## src/rtl/qspi_flash_responder_if.sv

```systemverilog
// Pad and backing-memory signals of the QSPI flash responder.
// Memory handshake: mem_rd is a one-cycle strobe with mem_addr; mem_rdata is valid exactly one clk later.
interface qspi_flash_responder_if #(
  parameter int ADDR_W = 24
) ();
  logic              spi_sck;
  logic              spi_csn;
  logic [3:0]        dq_in;
  logic [3:0]        dq_out;
  logic [3:0]        dq_oe;
  logic              mem_rd;
  logic [ADDR_W-1:0] mem_addr;
  logic [7:0]        mem_rdata;

  modport slave (
    input  spi_sck, spi_csn, dq_in, mem_rdata,
    output dq_out, dq_oe, mem_rd, mem_addr
  );

  modport master (
    output spi_sck, spi_csn, dq_in, mem_rdata,
    input  dq_out, dq_oe, mem_rd, mem_addr
  );
endinterface

```

## src/rtl/qspi_flash_responder.sv

```systemverilog
// SPI-flash target answering quad-output fast read (0x6B) and JEDEC-ID (0x9F) in SPI mode 0,
// oversampling SCK/CSn with the system clock and reading bytes from a synchronous memory.
module qspi_flash_responder #(
  parameter int          ADDR_W       = 24,
  parameter int          DUMMY_CYCLES = 8,
  parameter logic [23:0] JEDEC_ID     = 24'hEF4018,
  parameter int          SYNC_STAGES  = 2
) (
  input  logic                  clk,
  input  logic                  reset,
  qspi_flash_responder_if.slave bus,
  output logic                  txn_done,
  output logic [15:0]           bytes_sent,
  output logic                  cmd_err,
  output logic [2:0]            state_dbg
);
  localparam logic [2:0] S_IDLE   = 3'd0;
  localparam logic [2:0] S_CMD    = 3'd1;
  localparam logic [2:0] S_ADDR   = 3'd2;
  localparam logic [2:0] S_DUMMY  = 3'd3;
  localparam logic [2:0] S_QDATA  = 3'd4;
  localparam logic [2:0] S_IDDATA = 3'd5;
  localparam logic [2:0] S_IGNORE = 3'd6;

  logic [SYNC_STAGES-1:0] sck_sync_q, sck_sync_d, csn_sync_q, csn_sync_d;
  logic                   sck_d_q;
  logic [2:0]             state_q, state_d;
  logic [15:0]            bit_cnt_q, bit_cnt_d;
  logic [22:0]            shift_q, shift_d;
  logic [23:0]            id_shift_q, id_shift_d;
  logic [ADDR_W-1:0]      addr_q, addr_d;
  logic [7:0]             cur_byte_q, cur_byte_d, next_byte_q, next_byte_d;
  logic                   phase_q, phase_d;
  logic                   rd_dly_q;
  logic [3:0]             dq_out_q, dq_out_d, dq_oe_q, dq_oe_d;
  logic                   mem_rd_q, mem_rd_d;
  logic                   txn_done_q, txn_done_d, cmd_err_q, cmd_err_d;
  logic [15:0]            bytes_sent_q, bytes_sent_d;

  logic        sck_s, csn_s, rise, fall;
  logic [23:0] shift_in;

  assign sck_sync_d = (sck_sync_q << 1) | {{(SYNC_STAGES-1){1'b0}}, bus.spi_sck};
  assign csn_sync_d = (csn_sync_q << 1) | {{(SYNC_STAGES-1){1'b0}}, bus.spi_csn};
  assign sck_s      = sck_sync_q[SYNC_STAGES-1];
  assign csn_s      = csn_sync_q[SYNC_STAGES-1];
  assign rise       = sck_s & ~sck_d_q;
  assign fall       = ~sck_s & sck_d_q;
  assign shift_in   = {shift_q, bus.dq_in[0]};

  always_comb begin
    state_d      = state_q;
    bit_cnt_d    = bit_cnt_q;
    shift_d      = shift_q;
    id_shift_d   = id_shift_q;
    addr_d       = addr_q;
    cur_byte_d   = cur_byte_q;
    phase_d      = phase_q;
    dq_out_d     = dq_out_q;
    dq_oe_d      = dq_oe_q;
    bytes_sent_d = bytes_sent_q;
    mem_rd_d     = 1'b0;
    txn_done_d   = 1'b0;
    cmd_err_d    = 1'b0;
    // Memory data lands one clk after the strobe leaves this block.
    next_byte_d  = rd_dly_q ? bus.mem_rdata : next_byte_q;

    if (csn_s) begin
      state_d    = S_IDLE;
      dq_oe_d    = 4'h0;
      dq_out_d   = 4'h0;
      bit_cnt_d  = '0;
      phase_d    = 1'b0;
      txn_done_d = (state_q == S_QDATA) && (bytes_sent_q != 16'd0);
    end else begin
      case (state_q)
        S_IDLE: begin
          state_d   = S_CMD;
          bit_cnt_d = '0;
        end
        S_CMD: if (rise) begin
          shift_d   = shift_in[22:0];
          bit_cnt_d = bit_cnt_q + 16'd1;
          if (bit_cnt_q == 16'd7) begin
            bit_cnt_d = '0;
            case (shift_in[7:0])
              8'h6B: begin
                state_d      = S_ADDR;
                bytes_sent_d = '0;
              end
              8'h9F: begin
                state_d    = S_IDDATA;
                dq_oe_d    = 4'b0010;
                id_shift_d = JEDEC_ID;
              end
              default: begin
                state_d   = S_IGNORE;
                cmd_err_d = 1'b1;
              end
            endcase
          end
        end
        S_ADDR: if (rise) begin
          shift_d   = shift_in[22:0];
          bit_cnt_d = bit_cnt_q + 16'd1;
          if (bit_cnt_q == 16'd23) begin
            addr_d    = shift_in[ADDR_W-1:0];
            mem_rd_d  = 1'b1;
            bit_cnt_d = '0;
            state_d   = S_DUMMY;
          end
        end
        S_DUMMY: if (rise) begin
          bit_cnt_d = bit_cnt_q + 16'd1;
          if (bit_cnt_q == 16'(DUMMY_CYCLES - 1)) begin
            bit_cnt_d  = '0;
            state_d    = S_QDATA;
            cur_byte_d = next_byte_q;
            dq_oe_d    = 4'hF;
            phase_d    = 1'b0;
          end
        end
        S_QDATA: begin
          // phase_q = 0: the nibble on the wire is the high half of cur_byte.
          if (fall) dq_out_d = phase_q ? cur_byte_q[3:0] : cur_byte_q[7:4];
          if (rise) begin
            if (!phase_q) begin
              addr_d   = addr_q + ADDR_W'(1);
              mem_rd_d = 1'b1;
            end else begin
              cur_byte_d = next_byte_q;
              if (bytes_sent_q != 16'hFFFF) bytes_sent_d = bytes_sent_q + 16'd1;
            end
            phase_d = ~phase_q;
          end
        end
        S_IDDATA: if (fall) begin
          dq_out_d   = {2'b00, id_shift_q[23], 1'b0};
          id_shift_d = id_shift_q << 1;
        end
        default: ;
      endcase
    end
  end

  always_ff @(posedge clk) begin
    if (reset) begin
      sck_sync_q   <= '0;
      csn_sync_q   <= '1;
      sck_d_q      <= 1'b0;
      state_q      <= S_IDLE;
      bit_cnt_q    <= '0;
      shift_q      <= '0;
      id_shift_q   <= '0;
      addr_q       <= '0;
      cur_byte_q   <= '0;
      next_byte_q  <= '0;
      phase_q      <= 1'b0;
      rd_dly_q     <= 1'b0;
      dq_out_q     <= '0;
      dq_oe_q      <= '0;
      mem_rd_q     <= 1'b0;
      txn_done_q   <= 1'b0;
      cmd_err_q    <= 1'b0;
      bytes_sent_q <= '0;
    end else begin
      sck_sync_q   <= sck_sync_d;
      csn_sync_q   <= csn_sync_d;
      sck_d_q      <= sck_s;
      state_q      <= state_d;
      bit_cnt_q    <= bit_cnt_d;
      shift_q      <= shift_d;
      id_shift_q   <= id_shift_d;
      addr_q       <= addr_d;
      cur_byte_q   <= cur_byte_d;
      next_byte_q  <= next_byte_d;
      phase_q      <= phase_d;
      rd_dly_q     <= mem_rd_q;
      dq_out_q     <= dq_out_d;
      dq_oe_q      <= dq_oe_d;
      mem_rd_q     <= mem_rd_d;
      txn_done_q   <= txn_done_d;
      cmd_err_q    <= cmd_err_d;
      bytes_sent_q <= bytes_sent_d;
    end
  end

  assign bus.dq_out   = dq_out_q;
  assign bus.dq_oe    = dq_oe_q;
  assign bus.mem_rd   = mem_rd_q;
  assign bus.mem_addr = addr_q;
  assign txn_done     = txn_done_q;
  assign cmd_err      = cmd_err_q;
  assign bytes_sent   = bytes_sent_q;
  assign state_dbg    = state_q;
endmodule

```

## src/flat_wrapper.sv

```systemverilog
// flat-port wrapper written by rule: the top's interface ports become plain ports
module qspi_flash_responder_flat 
#(
  parameter int          ADDR_W       = 24,
  parameter int          DUMMY_CYCLES = 8,
  parameter logic [23:0] JEDEC_ID     = 24'hEF4018,
  parameter int          SYNC_STAGES  = 2
)
  (clk, reset, txn_done, bytes_sent, cmd_err, state_dbg, bus_spi_sck, bus_spi_csn, bus_dq_in, bus_mem_rdata, bus_dq_out, bus_dq_oe, bus_mem_rd, bus_mem_addr);
  qspi_flash_responder_if #(.ADDR_W(ADDR_W)) bus_i ();
  input  logic clk;
  input  logic reset;
  output logic txn_done;
  output logic [15:0] bytes_sent;
  output logic cmd_err;
  output logic [2:0] state_dbg;
  input wire logic [$bits(bus_i.spi_sck)-1:0] bus_spi_sck;
  input wire logic [$bits(bus_i.spi_csn)-1:0] bus_spi_csn;
  input wire logic [$bits(bus_i.dq_in)-1:0] bus_dq_in;
  input wire logic [$bits(bus_i.mem_rdata)-1:0] bus_mem_rdata;
  output wire logic [$bits(bus_i.dq_out)-1:0] bus_dq_out;
  output wire logic [$bits(bus_i.dq_oe)-1:0] bus_dq_oe;
  output wire logic [$bits(bus_i.mem_rd)-1:0] bus_mem_rd;
  output wire logic [$bits(bus_i.mem_addr)-1:0] bus_mem_addr;
  assign bus_i.spi_sck = bus_spi_sck;
  assign bus_i.spi_csn = bus_spi_csn;
  assign bus_i.dq_in = bus_dq_in;
  assign bus_i.mem_rdata = bus_mem_rdata;
  assign bus_dq_out = bus_i.dq_out;
  assign bus_dq_oe = bus_i.dq_oe;
  assign bus_mem_rd = bus_i.mem_rd;
  assign bus_mem_addr = bus_i.mem_addr;
  qspi_flash_responder #(.ADDR_W(ADDR_W), .DUMMY_CYCLES(DUMMY_CYCLES), .JEDEC_ID(JEDEC_ID), .SYNC_STAGES(SYNC_STAGES)) u_core (.clk(clk), .reset(reset), .bus(bus_i), .txn_done(txn_done), .bytes_sent(bytes_sent), .cmd_err(cmd_err), .state_dbg(state_dbg));
endmodule
```

## config.mk

```make
export PLATFORM = ihp-sg13g2
export DESIGN_NAME = qspi_flash_responder_flat
export DESIGN_NICKNAME = d
export VERILOG_FILES = /design/src/rtl/qspi_flash_responder_if.sv /design/src/rtl/qspi_flash_responder.sv /design/src/flat_wrapper.sv
export SDC_FILE = /design/constraint.sdc
export NUM_CORES = 1
export LEC_CHECK = 0
export ABC_AREA = 1
export BUFFER_PORTS_ARGS = -buffer_cell sg13g2_buf_2
export CAP_MARGIN = 20
export CORE_MARGIN = 24
export CORE_UTILIZATION = 59
export DETAILED_ROUTE_END_ITERATION = 6
export GPL_ROUTABILITY_DRIVEN = 1
export HOLD_SLACK_MARGIN = 0.03
export PLACE_DENSITY = 0.92
export SLEW_MARGIN = 15
export SYNTH_ARGS = -nofsm -noshare
export SYNTH_HDL_FRONTEND = slang
export SYNTH_SLANG_ARGS = --single-unit
```

## constraint.sdc

```tcl
create_clock -name clk -period 2.2 [get_ports clk]
set_input_delay 0.44 -clock clk [delete_from_list [all_inputs] [get_ports clk]]
set_output_delay 0.44 -clock clk [all_outputs]
set_load 0.05 [all_outputs]
```

Word-level counts from Yosys, hierarchy flattened:

Index checks and enable logic that the tools add are counted.
W data, S select, Z words.

* output and inout bits: 54
* logic and storage cells: 139
* bits in registers: 140

* equal/unequal tests: 25
* $add $sub $neg: 3
* reduce and logical (&&, ||, !) cells: 27
* bitwise gates (word level): 11
* muxes and demuxes: 55

Operators by type and width (count)
* $mux W24: 8
* $mux W16: 10
* $pmux W24 S2: 2
* $pmux W16 S3: 1
* $add A16 B1 Y16 const B: 2
* $mux W4: 8
* $mux W8: 4
* $pmux W16 S2: 1
* $ne A2 B1 Y1 const B: 13
* $add A24 B1 Y24 const B: 1
* $reduce_and A6 Y1: 4
* $mux W3: 6
* $eq A16 B3 Y1 const B: 1
* $eq A16 B5 Y1 const B: 1
* $ne A16 B16 Y1 const B: 1
* $pmux W4 S2: 2
* $pmux W8 S2: 1
* $reduce_bool A16 Y1: 1
* $pmux W3 S4: 1
* $reduce_bool A2 Y1: 6
* $reduce_or A2 Y1: 5
* $reduce_and A3 Y1: 3
* $eq A8 B7 Y1 const B: 1
* $eq A8 B8 Y1 const B: 1
* 18 further kinds: 37

Logic depth before layout (Yosys ltp):

Gate-level depths: netlist of run 1.

* word-level depth: 5
* mapped depth: 16

Worst setup path before layout of run 1:

Ideal clock, no wire load.

* kind: flip-flop to flip-flop
* start: register u_core.bytes_sent_q[0], in the netlist u_core.bytes_sent[0]
* end: register u_core.bytes_sent_q[10], in the netlist u_core.bytes_sent[10]
* cell stages (with the launch flop): 16
* library setup time: 127 ps
* clock period less this slack: 1755 ps
* setup slack: 445 ps
* data required time: 2073 ps
* arrival time: 1627 ps
* path buffers: 1
* cell sequence: dfrbpq_1 > nand3_1 > nor2b_2 > nand2_2 > nor2_2 > nand2_2 > nor2_2 > nand2_2 > nor2_2 > nand3_1 > o21ai_1 > nand2_1 > nand2_2 > o21ai_1 > buf_4 > nor3_2

* cells in the longest elaborated chain, start to end: 5
* elaborated cells on any way between the ends: 8

Ends and longest elaborated chain
* start, declared: RTL line qspi_flash_responder.sv:38 `logic [15:0] bytes_sent_q, bytes_sent_d;`
* start signal, assigned: RTL line qspi_flash_responder.sv:184 `bytes_sent_q <= bytes_sent_d;`
* $add A16 B1 Y16: RTL line qspi_flash_responder.sv:132 `if (bytes_sent_q != 16'hFFFF) bytes_sent_d = bytes_sent_q + 16'd1;`
* $mux W16: RTL line qspi_flash_responder.sv:132
* $mux W16: RTL line qspi_flash_responder.sv:127 `if (!phase_q) begin`
* $mux W16: RTL line qspi_flash_responder.sv:126 `if (rise) begin`
* $pmux W16 S2: RTL line qspi_flash_responder.sv:76 `case (state_q)`

Parallel ways exist; a longest one is shown, timed or not. The select of a mux whose other input is x is not followed.
A chain may end at the register's enable or synchronous reset.

Worst setup path after layout of run 1:

* start: register u_core.bytes_sent_q[0], in the netlist u_core.bytes_sent[0]
* end: register u_core.bytes_sent_q[5], in the netlist u_core.bytes_sent[5]

Same word-level chain as after synthesis.

==> implementation parameters, run 1 <==
Parameter                              Value

Global route
  Initial antenna violation count    0
  Global-route wire length before repair    38710 um
  Congestion Overflow GR    0
  Global router's overall resource usage    8.996%
  Via count of the first global-routing pass    6071
  Pin count of the biggest net entering global routing    17

Yosys
  Top FF cell, synth    sg13g2_dfrbpq_1
  Flops & latches, synth    around 140
  Number of instances in the synthesized netlist    between 700 and 800
  Netlist area before placement    approximately 12000 sq um
  Unique cell type count in the Yosys netlist    32
  Mean instance size in the synthesized netlist    15.34 sq um
  Number of warnings issued by yosys    1
  Share of the yosys chip area belonging to registers    54.42%

Detailed routing
  Total via count in the routed design    between 6000 and 7000
  Final routed wire length divided by cell count    roughly 23 um
  Final routed wirelength across all metal layers    roughly 24000 um
  Final routed DRC violation total    0
  Number of DRC markers in iteration 0    between 300 and 400
  Iteration count of the initial detailed-routing pass    4
  Via density per instance    between 5 and 6
  Post-detailed-route count of antenna-violating nets    0

Timing
  Transition time of the tightest slew-check pin    roughly 480 ps
  Summed negative setup slack over all endpoints    0 ps
  Unrepaired setup endpoints after global routing    false
  Fin Clk Skew    between 10 and 15 ps
  F_max    0.5272 GHz
  Final-report max-slew violation count    0
  Pins over their fanout limit    1
  Final period utilization    about 86%
  Relative slew slack    between 80% and 90%
  Final Hold Vio Count    0
  Minimum period implied by the final worst setup slack    ~1900 ps
  Count of final setup violators    0

Setup path
  Delay of the slowest cell on the worst path    ~230 ps
  Register-to-register setup slack    between 300 and 400 ps
  Most prevalent standard cell on the critical path    sg13g2_nand2_2
  Critical path fanouts, max    8
  Arrival time of the worst setup path    about 2100 ps
  Worst Setup SP    u_core.bytes_sent[0]
  Critical path's top delay family    simple AND/OR/NAND/NOR gates
  CP max-delay cell    sg13g2_dfrbpq_1
  Buffers & Inverters on Critical Path    1
  Cell-by-cell listing of the critical path    nand3_1 -> nor2b_2 -> nand2_2 -> nor2_2 -> nand2_2 -> nor2_2 -> nand2_2 -> nor2_2 -> nand3_1 -> o21ai_1 -> nand2_1 -> nand2_2 -> buf_1 -> nor2_1 -> nor2_1 -> nor3_2
  Critical path start-end classification    flip-flop to flip-flop
  RR Startpoint    u_core.bytes_sent[0]
  Critical Path End Type    flip-flop
  Type of origin of the critical path    flip-flop
  Critical path required time    between 2000 and 2500 ps

Place
  Final Wtd Congestion    0.5324
  Final HPWL DP    around 17000 um
  Number of buffer cells added on primary ports    66

Clock network
  Clock-pin slew on the worst setup and hold paths    approximately 20 ps
  CTS Root Cell    sg13g2_buf_8
  Skew-Pair Late Insertion Delay    370 ps
  Count of buffers added by post-CTS timing repair for setup    0
  Clock tree from TritonCTS    built
  # resized after CTS    0
  CTS buffer count    49
  Number of hold-repair buffers added at the cts stage    0
  Deepest clock path buffer count    3
  Number of H-tree levels    5
  TritonCTS Sinks    roughly 140

Run
  Max-Cap Viols    0

Cells and area
  Signed area change from the synthesized netlist to the final layout    26.35%
  Fraction of layout instances using a drive strength above 1    between 10 and 15%
  # diodes    0
  Net count, final    1073
  Count of fill cells added during filler insertion    between 700 and 800

Floorplanning
  I/O pin cnt    70
  Die Footprint    ~37000 sq um
  Tap cells    0
  X dimension of the die    191.5 um
  Core Region    around 20000 sq um
  Cell row count    37
  Initial cell density of the core    about three fifths
  Vertical die dimension    191.5 um

Outcome
  Result of the run    complete, but fails checks
  Violated checks    max-fanout violations

Power
  Leakage power total    around 410 nW
  Power per standard cell area    423.3 nW/um^2
  Worst vdd ir    between 0.005 and 0.006 V
  Power after layout    roughly 0.0065 W

Min path
  Hold crit path type    input port to flip-flop
  Hold_sp    bus_spi_sck
==> worst reg2reg max path, delay by kind of cell, from the launching register on <==
kind	cells	stage delay, ps
simple gates	14	1240
flops	1	230
buf+inv	1	180
compound gates	1	130
==> cell type report <==
| type | instances | area, sq um | share of cell area, % |
|---|---|---|---|
| clock buffers | 49 | 1504 | 9.796 |
| clock inverters | 7 | 38.10 | 0.2481 |
| inverters | 119 | 655.0 | 4.266 |
| multi-input cells | 498 | 4560 | 29.69 |
| flip-flops and latches | 135 | 6613 | 43.07 |
| tie cells | 135 | 979.8 | 6.381 |
| repair buffers | 119 | 1005 | 6.546 |
==> cell usage in the layout, fill, tap and decap left out, drive strengths merged <==
cell	n
or2	1
nand2b	8
inv	126
a22oi	12
and4	2
nor2b	10
nand3b	3
and2	2
dfrbpq	135
buf	168
nand4	11
a221oi	15
o21ai	83
and3	1
xor2	2
nor2	78
nand2	83
nor3	49
tiehi	135
xnor2	2
a21o	3
a21oi	104
nand3	17
nor4	12
==> layer usage <==
| layer | routed length (um) | GRT usage (%) | vias up |
|---|---|---|---|
| Metal4 | 1478 | 0.3548 | 0 |
| Metal3 | 9583 | 12.84 | 255 |
| Metal5 | 0 | 0 | - |
| Metal2 | 13010 | 24.12 | 2745 |
| Metal1 | - | - | 3172 |
==> final timing paths <==
path / cells past startpoint / endpoint
worst max-delay path: 16 / u_core.bytes_sent[5]
worst min-delay path: 2 / u_core.sck_sync_q[0]
worst max register to register: 16 / u_core.bytes_sent[5]
worst min register to register: 1 / u_core.csn_sync_q[1]
==> sequential cells by signal, summed over array words and instances (netlist names), 3 cells and up <==
signal	flops
u_core.cur_byte_q	8
u_core.bus.dq_out	4
u_core.state_dbg	3
u_core.bus.mem_addr	24
u_core.bit_cnt_q	16
u_core.bytes_sent	16
u_core.next_byte_q	8
u_core.shift_q	23
u_core.id_shift_q	21
==> where the power goes <==
| group | switching, W | internal (W) | total, W |
|---|---|---|---|
| clock network | 0.000905 | 0.00216 | 0.00307 |
| registers | 0.00000310 | 0.00333 | 0.00333 |
| logic | 0.0000786 | 0.0000213 | 0.000100 |
==> Yosys cell counts, types with 2 or more instances <==
master	number	area, sq um
sg13g2_dfrbpq_1	135	6613
sg13g2_inv_1	115	626.0
sg13g2_a21oi_1	104	943.5
sg13g2_o21ai_1	83	753.0
sg13g2_nand2_1	77	558.8
sg13g2_nor2_1	71	515.3
sg13g2_nor3_1	38	344.7
sg13g2_buf_1	31	225.0
sg13g2_nand3_1	17	154.2
sg13g2_a221oi_1	15	217.7
sg13g2_a22oi_1	12	130.2
sg13g2_nor4_1	12	130.6
sg13g2_nand4_1	11	119.8
sg13g2_nor3_2	11	179.6
sg13g2_nor2b_1	9	81.65
sg13g2_nand2b_1	8	72.58
sg13g2_nor2_2	7	76.20
sg13g2_buf_2	6	54.43
sg13g2_nand2_2	6	65.32
sg13g2_inv_2	4	29.03
sg13g2_a21o_1	3	38.10
sg13g2_nand3b_1	3	38.10
sg13g2_and2_1	2	18.14
sg13g2_and4_1	2	29.03
sg13g2_xnor2_1	2	29.03
sg13g2_xor2_1	2	29.03
==> stage by stage <==
step           std cells  hold slack [ps]  util, %  setup slack [ps]  instance area, sq um
2_1_floorplan        926            246.4        -             445.4                 13130
4_1_cts             1062            213.7    76.50             338.7                 15360
3_5_place_dp        1006            259.7    68.82             198.5                 13810
5_1_grt             1062            203.2    76.50             58.13                 15360
3_3_place_gp        1006            256.5    68.82             295.2                 13810
6_report            1062            233.1    76.50             303.0                 15360
==> kinds of logic after synthesis <==
| group | share of synthesized area, % |
|---|---|
| flip-flops | 54.42 |
| XOR/XNOR | 0.4778 |
| buffers and inverters | 8.003 |
| other | 0.05972 |
| AND/OR/NAND/NOR | 19.90 |
| AO/OA/AOI/OAI | 17.14 |
(Power assumes the default switching activity.)
==> inputs of run 2 (changes only) <==
--- a/config.mk
+++ b/config.mk
@@ -13,7 +13,7 @@
 export DETAILED_ROUTE_END_ITERATION = 6
 export GPL_ROUTABILITY_DRIVEN = 1
 export HOLD_SLACK_MARGIN = 0.03
-export PLACE_DENSITY = 0.92
+export PLACE_DENSITY = 0.85
 export SLEW_MARGIN = 15
 export SYNTH_ARGS = -nofsm -noshare
 export SYNTH_HDL_FRONTEND = slang
==> run 2 against run 1 <==
Compared with the run above:
- the flow still finishes with violations (max-fanout violations)
- combinational power is essentially flat
- sequential power about the same
- maximum frequency shrank 0.15%
- sequential cell count unchanged
- sequential share of layout area about the same
- register-to-register slack about the same
- power shrank 0.46%
- die area stayed put
- via count fell by 4.9%
- largest cell class unchanged
- clock skew fell by 6.1 ps
==> implementation parameters, run 2 (synthesis gave the netlist of run 1 again) <==
Parameter                              Value

Setup path
  Arrival time of the worst setup path    2140 ps (about the same)
  Buffers & Inverters on Critical Path    4 (+3)
  Critical Path End Type    flip-flop
  Most prevalent standard cell on the critical path    sg13g2_a21oi_1
  Critical path's top delay family    simple AND/OR/NAND/NOR gates
  CP max-delay cell    sg13g2_dfrbpq_1
  Critical path required time    2440 ps (about the same)
  Critical path fanouts, max    8 (unchanged)
  Cell-by-cell listing of the critical path    inv_1 -> nor3_1 -> inv_2 -> nor2_1 -> a21oi_1 -> nor2_1 -> nand2_1 -> buf_1 -> buf_1 -> a21oi_1 -> o21ai_1 -> a21oi_1
  Critical path start-end classification    flip-flop to flip-flop
  Type of origin of the critical path    flip-flop
  Delay of the slowest cell on the worst path    260 ps (+30 ps)

Floorplanning
  Vertical die dimension    191.5 um (unchanged)
  Die Footprint    36680 sq um (unchanged)
  Initial cell density of the core    60.54% (unchanged)
  Core Region    20070 sq um (unchanged)
  X dimension of the die    191.5 um (unchanged)
  Tap cells    0 (unchanged)
  I/O pin cnt    70 (unchanged)
  Cell row count    37 (unchanged)

Global route
  Global-route wire length before repair    36560 um (-5.6%)
  Pin count of the biggest net entering global routing    17 (unchanged)
  Global router's overall resource usage    8.422% (-0.57 points)
  Initial antenna violation count    0 (unchanged)
  Congestion Overflow GR    0 (unchanged)
  Via count of the first global-routing pass    5934 (-2.3%)

Cells and area
  # diodes    0 (unchanged)
  Top library cells by usage in the layout, fill and taps aside    135 x sg13g2_dfrbpq_1, 135 x sg13g2_tiehi, 122 x sg13g2_inv_1
  Area of all placed cells without fillers    15370 sq um (about the same)
  Final cell utilization of the core    76.56% (about the same)
  Signed area change from the synthesized netlist to the final layout    26.46% (about the same)
  Number of flip-flops in the largest register    24 (unchanged)
  Net count, final    1077 (+0.37%)
  Fraction of layout instances using a drive strength above 1    13.79% (-0.15 points)

Clock network
  Count of buffers added by post-CTS timing repair for setup    0 (unchanged)
  # resized after CTS    0 (unchanged)
  CTS Root Cell    sg13g2_buf_8
  CTS buffer count    49 (unchanged)
  Deepest clock path buffer count    3 (unchanged)
  Number of H-tree levels    5 (unchanged)
  Clock tree from TritonCTS    built
  Clock-pin slew on the worst setup and hold paths    20 ps (about the same)
  TritonCTS Sinks    135 (unchanged)
  Skew-Pair Late Insertion Delay    360 ps (about the same)
  Number of hold-repair buffers added at the cts stage    0 (unchanged)

Detailed routing
  Total via count in the routed design    5870 (-4.9%)
  Number of DRC markers in iteration 0    438 (+22%)
  Post-detailed-route count of antenna-violating nets    0 (unchanged)
  Final routed wirelength across all metal layers    22520 um (-6.4%)
  Via density per instance    5.507 (-5.2%)
  Iteration count of the initial detailed-routing pass    4 (unchanged)
  Final routed DRC violation total    0 (unchanged)
  Final routed wire length divided by cell count    21.13 um (-6.8%)

Timing
  Unrepaired setup endpoints after global routing    false
  Final period utilization    86.36% (+0.13 points)
  Transition time of the tightest slew-check pin    511.8 ps (+36.25 ps)
  Final Hold Vio Count    0 (unchanged)
  Summed negative setup slack over all endpoints    0 ps (unchanged)
  Fin Clk Skew    6.472 ps (-6.132 ps)
  Final-report max-slew violation count    0 (unchanged)
  Worst-case setup margin in the final layout    300.1 ps (-2.916 ps)
  Pins over their fanout limit    1 (unchanged)
  Count of final setup violators    0 (unchanged)
  F_max    0.5263 GHz (-0.15%)
  Relative slew slack    79.59% (-1.4 points)
  Minimum period implied by the final worst setup slack    1900 ps (+2.916 ps)

Place
  Worst slack at placement    297.7 ps (+99.24 ps)
  Number of buffer cells added on primary ports    66 (unchanged)
  Post-DP Area    13830 sq um (about the same)
  Final HPWL DP    16480 um (-4.5%)
  Final Wtd Congestion    0.5087 (-4.5%)

Min path
  Hold crit path type    input port to flip-flop

Power
  Leakage power total    389.8 nW (-4.9%)
  Power per standard cell area    421.0 nW/um^2 (-0.54%)
  Worst vdd ir    0.005729 V (+3.0%)
  Power after layout    0.006470 W (-0.46%)

Outcome
  Result of the run    complete, but fails checks
  Violated checks    max-fanout violations

Run
  Max-Cap Viols    0 (unchanged)
[run 2: per-layer routing]
layer / wire [um] / part of all wire (%) / vias to the layer above / GRT usage [%]
Metal1: - / - / 3163 / -
Metal5: 19 / 0.084 / - / 0
Metal4: 997 / 4.4 / 2 / 0.3548
Metal3: 8961 / 40 / 166 / 12.07
Metal2: 12540 / 56 / 2539 / 22.49
[run 2: power breakdown]
part	internal (W)	switching (W)	total, W
clock	0.00216	0.000879	0.00304
combinational	0.0000215	0.0000754	0.0000970
sequential	0.00333	0.00000284	0.00333
[run 2: worst paths after layout]
| check | cells after the start | to | slack, ps | startpoint |
|---|---|---|---|---|
| worst min-delay path | 3 | u_core.next_byte_q[0] | 250 | bus_mem_rdata[0] |
| worst min register to register | 1 | u_core.csn_sync_q[1] | 260 | u_core.csn_sync_q[0] |
| worst max register to register | 12 | u_core.bus.mem_addr[12] | 300 | u_core.state_dbg[2] |
| worst max-delay path | 12 | u_core.bus.mem_addr[12] | 300 | u_core.state_dbg[2] |
[run 2: worst register-to-register path, stage by stage (launching register included)]
cell             delay (ps)
sg13g2_dfrbpq_1         260
sg13g2_inv_1            110
sg13g2_nor3_1           200
sg13g2_inv_2            140
sg13g2_nor2_1           130
sg13g2_a21oi_1           60
sg13g2_nor2_1            70
sg13g2_nand2_1          210
sg13g2_buf_1            170
sg13g2_buf_1            150
sg13g2_a21oi_1          130
sg13g2_o21ai_1           80
sg13g2_a21oi_1           70
[run 2: through the flow]
stage / instances / hold WS (ps)
after floorplan: 926 / 246.4
after global placement: 1010 / 249.7
after detailed placement: 1010 / 255.8
after CTS: 1066 / 227.7
after global routing: 1066 / 221.5
final: 1066 / 246.3
[run 2: cell type report]
| cell class | count | area, sq um |
|---|---|---|
| tie | 135 | 979.8 |
| sequential | 135 | 6613 |
| clock buffer | 49 | 1504 |
| timing repair buffer | 123 | 1018 |
| clock inverter | 7 | 38.10 |
| inverter | 119 | 655.0 |
| multi-input combinational | 498 | 4560 |
| fill | 862 | 4705 |
==> inputs of run 3 (changes only) <==
--- a/config.mk
+++ b/config.mk
@@ -5,7 +5,6 @@
 export SDC_FILE = /design/constraint.sdc
 export NUM_CORES = 1
 export LEC_CHECK = 0
-export ABC_AREA = 1
 export BUFFER_PORTS_ARGS = -buffer_cell sg13g2_buf_2
 export CAP_MARGIN = 20
 export CORE_MARGIN = 24
==> run 3 against run 2 <==
Compared with the run above:
- the flow still finishes with violations (max-fanout violations)
- design area rose by 4.0%
- non-clock buffer count rose by 6
- maximum frequency rose by 6.0%
==> implementation parameters, run 3 <==
Parameter                              Value

Outcome
  Result of the run    complete, but fails checks
  Violated checks    max-fanout violations

Cells and area
  # diodes    0 (unchanged)
  Top library cells by usage in the layout, fill and taps aside    135 x sg13g2_dfrbpq_1, 135 x sg13g2_tiehi, 91 x sg13g2_nand2_1
  Fraction of layout instances using a drive strength above 1    11.66% (-2.1 points)
  Net count, final    1092 (+1.4%)
  Area of all placed cells without fillers    15990 sq um (+4.0%)
  Number of flip-flops in the largest register    24 (unchanged)
  Count of fill cells added during filler insertion    914 (+6.0%)
  Signed area change from the synthesized netlist to the final layout    22.58%

Clock network
  Number of hold-repair buffers added at the cts stage    0 (unchanged)
  Deepest clock path buffer count    3 (unchanged)
  CTS buffer count    49 (unchanged)
  Count of buffers added by post-CTS timing repair for setup    0 (unchanged)
  # resized after CTS    0 (unchanged)
  TritonCTS Sinks    135 (unchanged)
  Number of H-tree levels    5 (unchanged)
  Clock-pin slew on the worst setup and hold paths    20 ps (about the same)
  CTS Root Cell    sg13g2_buf_8
  Skew-Pair Late Insertion Delay    370 ps (about the same)
  Clock tree from TritonCTS    built

Timing
  Relative slew slack    75.22% (-4.4 points)
  Pins over their fanout limit    1 (unchanged)
  Final period utilization    81.49% (-4.9 points)
  Count of final setup violators    0 (unchanged)
  Transition time of the tightest slew-check pin    621.5 ps (+109.7 ps)
  Minimum period implied by the final worst setup slack    1793 ps (-107.1 ps)
  Hold_ws    226.9 ps (-19.43 ps)
  F_max    0.5578 GHz (+6.0%)
  Summed negative setup slack over all endpoints    0 ps (unchanged)
  Unrepaired setup endpoints after global routing    false
  Final-report max-slew violation count    0 (unchanged)
  Fin Clk Skew    7.503 ps (+1.030 ps)
  Final Hold Vio Count    0 (unchanged)
  Worst-case setup margin in the final layout    407.2 ps (+107.1 ps)

Run
  Max-Cap Viols    0 (unchanged)

Yosys
  Area share of the largest cell type after synthesis    50.71% (-3.7 points)
  Cell type with the highest aggregate area in the netlist    sg13g2_dfrbpq_1
  Dominant cell by count in the synthesized netlist    sg13g2_dfrbpq_1
  Number of warnings issued by yosys    1 (unchanged)
  Netlist area before placement    13040 sq um (+7.3%)
  Flops & latches, synth    135 (unchanged)
  Mean instance size in the synthesized netlist    15.71 sq um (+2.4%)
  Top FF cell, synth    sg13g2_dfrbpq_1
  Most used standard cells in the synthesized netlist    135 x sg13g2_dfrbpq_1, 91 x sg13g2_nand2_1, 89 x sg13g2_a21oi_1
  Share of the yosys chip area belonging to registers    50.71% (-3.7 points)
  Leading cell types by total area after synthesis    sg13g2_dfrbpq_1 51%, sg13g2_a21oi_1 6.2%, sg13g2_nand2_1 5.1%
  Unique cell type count in the Yosys netlist    36 (+13%)
  Number of instances in the synthesized netlist    830 (+4.8%)

Setup path
  Reg-to-reg critical path endpoint    u_core.bytes_sent[3]
  Critical path fanouts, max    8 (unchanged)
  CP max-delay cell    sg13g2_nor4_1
  RR Startpoint    u_core.bit_cnt_q[5]
  Critical Path End Type    flip-flop
  Most prevalent standard cell on the critical path    sg13g2_o21ai_1
  Register-to-register setup slack    410 ps (+110 ps)
  Critical path start-end classification    flip-flop to flip-flop
  Total number of cells along the worst setup path    7 (-5)
  Critical path's top delay family    simple AND/OR/NAND/NOR gates
  Critical path required time    2440 ps (about the same)
  Cell-by-cell listing of the critical path    nor4_2 -> nand4_1 -> nor4_1 -> o21ai_1 -> buf_1 -> a22oi_1 -> o21ai_1
  Buffers & Inverters on Critical Path    1 (-3)
  Arrival time of the worst setup path    2030 ps (-110 ps)
  End point of the critical path    u_core.bytes_sent[3]
  Type of origin of the critical path    flip-flop
  FF-to-FF path depth    7 (-5)
  Delay of the slowest cell on the worst path    370 ps (+110 ps)
  Worst Setup SP    u_core.bit_cnt_q[5]

Power
  Worst vdd ir    0.003104 V (-46%)
  Leakage power total    433.1 nW (+11%)
  Power per standard cell area    403.9 nW/um^2 (-4.1%)

Global route
  Pin count of the biggest net entering global routing    17 (unchanged)
  Via count of the first global-routing pass    6224 (+4.9%)
  Global-route wire length before repair    39120 um (+7.0%)
  Global router's overall resource usage    8.497% (+0.075 points)
  Congestion Overflow GR    0 (unchanged)
  Initial antenna violation count    0 (unchanged)

Floorplanning
  Die Footprint    38680 sq um (+5.5%)
  Initial cell density of the core    61.22% (+0.67 points)
  X dimension of the die    196.7 um (+2.7%)
  Cell row count    38 (+2.7%)
  Core Region    21300 sq um (+6.1%)
  Tap cells    0 (unchanged)
  I/O pin cnt    70 (unchanged)
  Vertical die dimension    196.7 um (+2.7%)

Place
  Post-DP Area    14440 sq um (+4.5%)
  Number of buffer cells added on primary ports    66 (unchanged)
  Final HPWL DP    17820 um (+8.2%)
  Final Wtd Congestion    0.5123 (+0.71%)
  Worst slack at placement    368.4 ps (+70.70 ps)

Detailed routing
  Final routed wirelength across all metal layers    24510 um (+8.8%)
  Total length of routed Metal3 wires    10340 um (+15%)
  Top Layer Used    Metal5
  Sum of routed wire segments on Metal2    13570 um (+8.2%)
  Iteration count of the initial detailed-routing pass    4 (unchanged)
  Final routed DRC violation total    0 (unchanged)
  Final routed wire length divided by cell count    22.67 um (+7.3%)
  Number of DRC markers in iteration 0    406 (-7.3%)
  Total via count in the routed design    6360 (+8.3%)
  Metal4 Wirelength    587 um (-41%)
  Via density per instance    5.883 (+6.8%)
  Post-detailed-route count of antenna-violating nets    0 (unchanged)

Min path
  Hold crit path type    input port to flip-flop
  Hold_sp    bus_spi_sck
-- run 3: kinds of logic (layout without fill, tap and decap cells) --
kind of cell,Yosys count,count (layout),share of synthesized area (%)
AO/OA/AOI/OAI,192,192,14.28
XOR/XNOR,11,11,1.224
buffers and inverters,100,217,6.233
flip-flops,135,135,50.71
multiplexers,15,15,2.087
other,1,135,0.05565
AND/OR/NAND/NOR,376,376,25.41
-- run 3: power by group --
group | internal [W] | switching [W]
clock network | 0.00216 | 0.000884
logic | 0.0000187 | 0.0000615
registers | 0.00333 | 0.00000264
-- run 3: cell type report --
cell class                 instances  area (sq um)  share of cell area, %
clock buffer                      49          1504                  9.409
clock inverter                     7         38.10                 0.2383
inverter                          32         176.0                  1.101
multi-input combinational        594          5608                  35.08
sequential                       135          6613                  41.37
tie                              135         979.8                  6.129
timing repair buffer             129          1067                  6.673
-- run 3: worst reg2reg max path, delay by kind of cell (launching register included) --
kind	cells	stage delay [ps]
AND/OR/NAND/NOR	3	860
flip-flops	1	230
AO/OA/AOI/OAI	3	390
buffers and inverters	1	190
-- run 3: worst min-delay path by stage --
stage                                       to  slack, ps  cells after the start
final                     u_core.sck_sync_q[0]        230                      2
after global routing      u_core.sck_sync_q[0]        200                      2
after global placement    u_core.sck_sync_q[1]        260                      1
after detailed placement  u_core.sck_sync_q[1]        250                      1
after CTS                 u_core.sck_sync_q[0]        210                      2
after floorplan           u_core.sck_sync_q[1]        250                      1
-- run 3: metal layers --
metal | vias to the layer above | GRT usage (%)
Metal1 | 3339 | -
Metal2 | 2893 | 22.46
Metal3 | 126 | 12.61
Metal4 | 2 | 0.02277
Metal5 | - | 0
-- run 3: through the flow --
stage	cells	util [%]	power, W
detailed placement	1025	67.80	0.003433
CTS	1081	75.04	0.006469
finish	1081	75.04	0.006457
floorplan	964	-	0.003413
global route	1081	75.04	0.006621
global placement	1025	67.80	0.003432
